<file path="src/rtl/pair_count_scheduler.sv">
// Two-requester scheduler around one serial engine that counts adjacent "11" bit pairs.
// Build option SCHED_FIXED_PRIO_EN: requester 0 always wins ties instead of round-robin.
module pair_count_scheduler #(
  parameter int nBits       = 8,
  parameter int nOutputBits = 4
) (
  input  logic                   clock,
  input  logic                   reset,
  input  logic                   enable,
  input  logic                   req0,
  input  logic                   req1,
  input  logic [nBits-1:0]       data0,
  input  logic [nBits-1:0]       data1,
  output logic                   ack0,
  output logic                   ack1,
  output logic                   grantId,
  output logic                   busy,
  output logic [nOutputBits-1:0] result,
  output logic                   resultValid
);
  // Handshake: reqN is a level held (with dataN stable) until ackN, a one-clock pulse
  // in DONE alongside resultValid; a req still high back in IDLE starts a fresh job.
  localparam int SW = (nBits < 2) ? 2 : nBits;
  localparam int CW = $clog2(nBits + 1);
  localparam logic [CW-1:0]          LAST_STEP = CW'(nBits - 1);
  localparam logic [nOutputBits-1:0] COUNT_MAX = '1;

  typedef enum logic [1:0] {IDLE, SHIFT, DONE} state_t;

  state_t                 state_q, state_d;
  logic [SW-1:0]          shreg_q, shreg_d;
  logic [nOutputBits-1:0] count_q, count_d;
  logic [nOutputBits-1:0] result_q, result_d;
  logic [CW-1:0]          step_q, step_d;
  logic                   grant_q, grant_d;
  logic                   ack0_q, ack0_d;
  logic                   ack1_q, ack1_d;
  logic                   valid_q, valid_d;
  logic                   busy_q, busy_d;
  logic                   win;

`ifdef SCHED_FIXED_PRIO_EN
  assign win = !req0;
`else
  logic last_grant_q, last_grant_d;
  // On a tie, the requester that did not win last time is served.
  assign win = (req0 && req1) ? !last_grant_q : req1;
`endif

  always_comb begin
    state_d = state_q;
    shreg_d = shreg_q;
    count_d = count_q;
    step_d  = step_q;
    grant_d = grant_q;
    result_d = result_q;
    ack0_d  = 1'b0;
    ack1_d  = 1'b0;
    valid_d = 1'b0;
`ifndef SCHED_FIXED_PRIO_EN
    last_grant_d = last_grant_q;
`endif
    case (state_q)
      IDLE: begin
        if (enable && (req0 || req1)) begin
          grant_d = win;
`ifndef SCHED_FIXED_PRIO_EN
          last_grant_d = win;
`endif
          shreg_d = win ? SW'(data1) : SW'(data0);
          count_d = '0;
          step_d  = '0;
          if (nBits == 1) begin
            // A one-bit word has no pairs, so the job finishes without shifting.
            state_d  = DONE;
            result_d = '0;
            ack0_d   = !win;
            ack1_d   = win;
            valid_d  = 1'b1;
          end else begin
            state_d = SHIFT;
          end
        end
      end
      SHIFT: begin
        if (enable) begin
          if (shreg_q[1:0] == 2'b11 && count_q != COUNT_MAX) count_d = count_q + 1'b1;
          shreg_d = shreg_q >> 1;
          step_d  = step_q + 1'b1;
          if (step_d == LAST_STEP) begin
            state_d  = DONE;
            result_d = count_d;
            ack0_d   = !grant_q;
            ack1_d   = grant_q;
            valid_d  = 1'b1;
          end
        end
      end
      DONE:    state_d = IDLE;
      default: state_d = IDLE;
    endcase
    busy_d = (state_d != IDLE);
  end

  always_ff @(posedge clock or posedge reset) begin
    if (reset) begin
      state_q  <= IDLE;
      shreg_q  <= '0;
      count_q  <= '0;
      step_q   <= '0;
      grant_q  <= 1'b0;
      result_q <= '0;
      ack0_q   <= 1'b0;
      ack1_q   <= 1'b0;
      valid_q  <= 1'b0;
      busy_q   <= 1'b0;
`ifndef SCHED_FIXED_PRIO_EN
      last_grant_q <= 1'b1;
`endif
    end else begin
      state_q  <= state_d;
      shreg_q  <= shreg_d;
      count_q  <= count_d;
      step_q   <= step_d;
      grant_q  <= grant_d;
      result_q <= result_d;
      ack0_q   <= ack0_d;
      ack1_q   <= ack1_d;
      valid_q  <= valid_d;
      busy_q   <= busy_d;
`ifndef SCHED_FIXED_PRIO_EN
      last_grant_q <= last_grant_d;
`endif
    end
  end

  assign ack0        = ack0_q;
  assign ack1        = ack1_q;
  assign grantId     = grant_q;
  assign busy        = busy_q;
  assign result      = result_q;
  assign resultValid = valid_q;
endmodule
</file>
<file path="config.mk">
export PLATFORM = asap7
export DESIGN_NAME = pair_count_scheduler
export DESIGN_NICKNAME = d
export VERILOG_FILES = /design/src/rtl/pair_count_scheduler.sv
export SDC_FILE = /design/constraint.sdc
export NUM_CORES = 1
export LEC_CHECK = 0
export BUFFER_PORTS_ARGS = -buffer_cell BUFx2_ASAP7_75t_R
export CAP_MARGIN = 10
export CORE_ASPECT_RATIO = 1.75
export CORE_MARGIN = 2.5
export CORE_UTILIZATION = 55
export CORNER = TC
export CTS_BUF_LIST = BUFx4_ASAP7_75t_R
export CTS_CLUSTER_SIZE = 16
export DETAILED_ROUTE_END_ITERATION = 8
export HOLD_SLACK_MARGIN = 8.0
export PLACE_DENSITY = 0.8
export SYNTH_ARGS = -nofsm -noshare
export SYNTH_HDL_FRONTEND = slang
export SYNTH_SLANG_ARGS = --single-unit
</file>
<file path="constraint.sdc">
# times in ps, capacitances in fF
create_clock -name clock -period 530 [get_ports clock]
set_input_delay 53 -clock clock [delete_from_list [all_inputs] [get_ports clock]]
set_output_delay 53 -clock clock [all_outputs]
set_load 2 [all_outputs]
</file>
==> flow_summary.ini, run 1 <==
[flow_run]
cap_violations = 0

[synth]
yosysWarnings = 1
postSynthCellCount = 143
yosys-top-cells-area = DFFASRHQNx1 46%, OA211x2 5.3%, OA21x2 3.7%
synth.largest_area_cell = DFFASRHQNx1
yosysTopAreaCellShare_pct = 46.4
ys_seq_area_share_pct = 46.4
yosysUniqueCellTypes = 34
synth.avg_cell_area_sq_um = 0.154
ys_ff_latch = 27
synthesis.area_sq_um = 22.1

[clock_network]
h-tree-depth = 1
cts_buffers = 3
clk_pin_slew_worst_paths_ps = 30
cts-root-buf = BUFx4
post-cts-setup-buffer-count = 0
clk_latency_ps = 56
cts-resized-gates = 0
cts_tree = built
cts.path.max_buffers = 2
cts-hold-fix-buffers = 0
cts.sinks = 27

[power_and_ir_drop]
powerDensity_nw_per_um2 = 8800
p_leak_uw = 0.0165
vdd_ir_drop_max_v = 0.00309

[placement]
dpl.hpwl_microns = 352
gp_congestion = 0.507
port_buffers = 29

[finish]
area_growth_pct = 19.8
nets = 215
drive_gt1_share_pct = 36.3
antenna_cells = 0

[drt]
route.m4.wl_microns = 56
drtPass1Iterations = 4
num_vias = 1495
first_iter_violations = 39
dr_wl_m3_microns = 220
wirelength_microns = 426
wire_per_inst_microns = 1.68
routed_via_density = 5.91
drtAntennaViolNets = 0
drc = 0
routedLengthm2_microns = 125

[worst_setup_path]
worst_setup_path_end_kind = flop
worst_ep_required_time_ps = 569
crit_type = reg -> reg
cp-start-kind = flop
cp.arrival_ps = 291
crit_fanout = 8

[timing]
drv_slew = 0
worst_slew_pin_slew_ps = 225
hold_slack_ps = 21.7
maxSlewHeadroom_pct = 29.6
fin_crit_sh_pct = 47.6
fmax_mhz = 3970
setup_viol = 0
finClkSkew_ps = 4.44
grt_setup_unrepaired = no
hold_viol = 0
fin_tns_setup_ps = 0
period_needed_ps = 252

[floorplan]
die_x_microns = 9.79
die-area_sq_um = 131
die_h_microns = 13.4
pin_count = 30
start_util_pct = 58.0
coreArea_sq_um = 38.1
fp-row-count = 30

[global_routing]
grt_pass1_wl_microns = 690
track_usage_pct = 4.01
grt_max_degree = 28
overflow = 0
grt_pass1_vias = 1479

[hold_path]
hold_class = in -> reg

[run_status]
outcome = complete, no violations
area by class of cell:
cell class | count | area [sq um]
fill | 222 | 11.6
clock inverter | 1 | 0.0875
tie | 27 | 1.18
tap | 60 | 1.75
sequential | 27 | 10.2
timing repair buffer | 29 | 2.11
clock buffer | 3 | 0.306
multi-input combinational | 86 | 9.84
inverter | 20 | 0.919
power breakdown:
| part | switching, uW | internal [uW] | leakage, uW |
|---|---|---|---|
| registers | 25.7 | 82.6 | 0.00435 |
| logic | 46.0 | 48.4 | 0.0117 |
| clock network | 18.7 | 11.3 | 0.000460 |
synth_stat cells (all sizes together):
cell,instances
OA21,8
BUF,9
NAND2,6
DFFASRHQN,27
TIEHI,1
AO21,12
AND3,2
XNOR2,1
AO211,1
OR4,2
AND2,4
AO222,3
AO22,1
NAND3,1
OR5,1
OAI21,5
OR3,3
OAI22,4
NOR2,7
OA211,10
OR2,4
NOR3,1
AO32,3
INV,20
AOI21,3
AOI211,4
cell usage in the layout (no fill, tap or decap), drive strengths merged, types with 5 or more instances in the layout:
master,n
AO21,12
BUF,32
DFFASRHQN,27
INV,21
NAND2,6
NOR2,7
OA21,8
OA211,10
OAI21,5
TIEHI,27
worst paths after layout:
check / from / endpoint / slack, ps / cells past startpoint
max: step_q[2] / result[0] / 278 / 4
min: data0[1] / shreg_q[1] / 22 / 3
max reg2reg: step_q[2] / result[0] / 278 / 4
min reg2reg: shreg_q[2] / shreg_q[2] / 58 / 1
max in group asynchronous: reset / last_grant_q / 396 / 2
min in group asynchronous: reset / shreg_q[6] / 49 / 2
registers in the layout, summed over array words and instances (netlist names):
name / count
last_grant_q: 1
ack0: 1
result: 4
state_q: 2
shreg_q: 8
busy: 1
ack1: 1
count_q: 4
step_q: 4
grantId: 1
logic make-up after synthesis:
logic type	after synthesis	synth area share, %
compound gates	54	29.6
simple gates	31	14.3
buf+inv	29	8.79
flops	27	46.4
xor+xnor	1	0.727
other cells	1	0.198
stage by stage:
step	area (sq um)	worst slack (ps)	std cells	total power [uW]	util [%]
after global routing	26.4	270	253	243	69.5
after detailed placement	26.0	271	249	205	68.4
final	26.4	278	253	233	69.5
after global placement	26.0	272	249	202	68.4
after CTS	26.4	278	253	234	69.5
after floorplan	23.2	307	169	193	-
routing by layer:
metal	GRT usage, %	part of all wire [%]	up-vias
M1	-	-	574
M2	6.21	29	810
M3	9.01	52	91
M4	2.55	13	20
M5	1.65	5.6	0
M6	0	0	0
M7	0	0	-
critical path, stage by stage, from the launching register on:
cell and delay [ps]:
DFFASRHQNx1 79, OR2x2 35, OR4x1 72, INVx3 23, AO21x2 25
(Power assumes the default switching activity.)
==> run 2: changes to the inputs <==
Settings changed: CORE_UTILIZATION 55 to 52, PLACE_DENSITY 0.8 to 0.79.
Clock period 530 ps to 220 ps, I/O delays scaled along.
==> flow_summary.ini, run 2 (synthesis results as in run 1) <==
[run_status]
outcome = complete, no violations

[finish]
nets = 242
fillCellCount = 218
drive_gt1_share_pct = 44.5
top_register = shreg_q
layout_commonest_cell = BUFx2
area_growth_pct = 31.4
antenna_cells = 0
final_cell_mix = 37 x BUFx2, 27 x DFFASRHQNx1, 27 x TIEHIx1, 18 x INVx1, 16 x BUFx3
register_area_sq_um = 10.2
multi_input_area_sq_um = 10.0
largest_reg_flops = 8

[worst_setup_path]
cp.arrival_ps = 249
critPathTopFamily = flip-flops
crit_chain = NAND2x2 -> AO21x2 -> BUFx6f -> AO21x1 -> OAI22x1
r2r_start = state_q[1]
crit_buf_inv = 1
max_stage_delay_ps = 78
reg2reg_slack_ps = 7
r2r-end = shreg_q[3]
crit_fanout = 10
rr_worst_depth = 5
crit_type = reg -> reg
slowest_stage = DFFASRHQNx1
cp-start-kind = flop
worst_ep_required_time_ps = 255
worst_setup_path_end_kind = flop
path_depth = 5

[drt]
wirelength_microns = 459
routed_via_density = 5.67
num_vias = 1598
wire_per_inst_microns = 1.63
drc = 0
drtAntennaViolNets = 0
first_iter_violations = 46
drtPass1Iterations = 4

[global_routing]
track_usage_pct = 4.20
grt_max_degree = 21
grt_pass1_wl_microns = 756
grt_pass1_vias = 1669
overflow = 0

[placement]
gp_congestion = 0.526
port_buffers = 29
dpl.hpwl_microns = 388

[power_and_ir_drop]
p_sw_share_pct = 36.9
vdd_ir_drop_max_v = 0.00829
powerDensity_nw_per_um2 = 21300
intPower_uw = 390
pwr-share-seq_pct = 38.0
power.total_uw = 617
clockPowerShare_pct = 12.0
combPwrFrac_pct = 50.1
p_leak_uw = 0.0199
p_sw_uw = 228

[clock_network]
cts_buffers = 3
cts_tree = built
clk_latency_ps = 54
cts.sinks = 27
cts.path.max_buffers = 2
clk_pin_slew_worst_paths_ps = 27
cts-root-buf = BUFx4
h-tree-depth = 1

[floorplan]
start_util_pct = 54.2
die_h_microns = 13.6
die_x_microns = 9.92
die-area_sq_um = 135
pin_count = 30
coreArea_sq_um = 40.7
fp-row-count = 31

[timing]
maxSlewHeadroom_pct = 78.4
grt_setup_unrepaired = no
setup_viol = 0
fmax_mhz = 4690
fin_tns_setup_ps = 0
worst_slew_pin_slew_ps = 69.2
hold_viol = 0
finClkSkew_ps = 3.11
drv_slew = 0
period_needed_ps = 213
fin_crit_sh_pct = 97.0

[hold_path]
min_from = data0[0]
min_to = shreg_q[0]
hold_class = in -> reg
hold_depth = 4

[flow_run]
cap_violations = 0
==> run 2: cell type report <==
class,instances,area share [%]
flip-flops and latches,27,35.3
multi-input cells,87,34.7
repair buffers,55,15.1
clock buffers,4,1.41
well taps,62,6.24
tie cells,27,4.07
inverters,20,3.17
==> run 2: metal layers <==
layer | vias to the layer above | GRT usage [%] | wire [microns]
M6 | 0 | 0 | 0
M7 | - | 0 | 0
M3 | 87 | 9.65 | 248
M2 | 870 | 7.25 | 144
M4 | 11 | 2.20 | 50
M1 | 630 | - | -
M5 | 0 | 1.09 | 15
==> run 2: repair_timing <==
item,CTS,global route
hold endpoints to repair,16,0
cloned,0,1
setup buffers,0,0
pin swaps,0,2
hold buffers,8,0
setup endpoints to repair,5,5
resized for setup,2,1
==> run 2: tightest hold or removal path, cell delays in order <==
cell and delay (ps):
BUFx2 15, BUFx2 18, AOI211x1 15, OAI22x1 10
==> run 2: through the flow <==
step	hold WS [ps]	setup WS [ps]	utilization, %	instances	instance area [sq um]
after global routing	9.03	0.276	71.3	282	29.0
final	8.72	6.60	71.3	282	29.0
after CTS	8.52	1.64	70.9	281	28.9
after global placement	37.6	-5.41	68.3	269	27.8
after detailed placement	38.0	-9.29	68.3	269	27.8
after floorplan	35.3	4.17	-	169	23.2
==> run 2: worst max path at each step <==
stage	start	to
floorplan	state_q[0]	shreg_q[0]
global placement	state_q[1]	grantId
detailed placement	state_q[1]	grantId
CTS	state_q[1]	shreg_q[2]
global route	state_q[1]	shreg_q[2]
finish	state_q[1]	shreg_q[3]
==> run 2: power by group through the flow <==
stage               sequential, uW  combinational, uW  clock, uW
finish                         234                309       73.9
detailed placement             239                302          0
floorplan                      246                221          0
global placement               237                296          0
global route                   238                325       78.9
CTS                            235                308       74.8
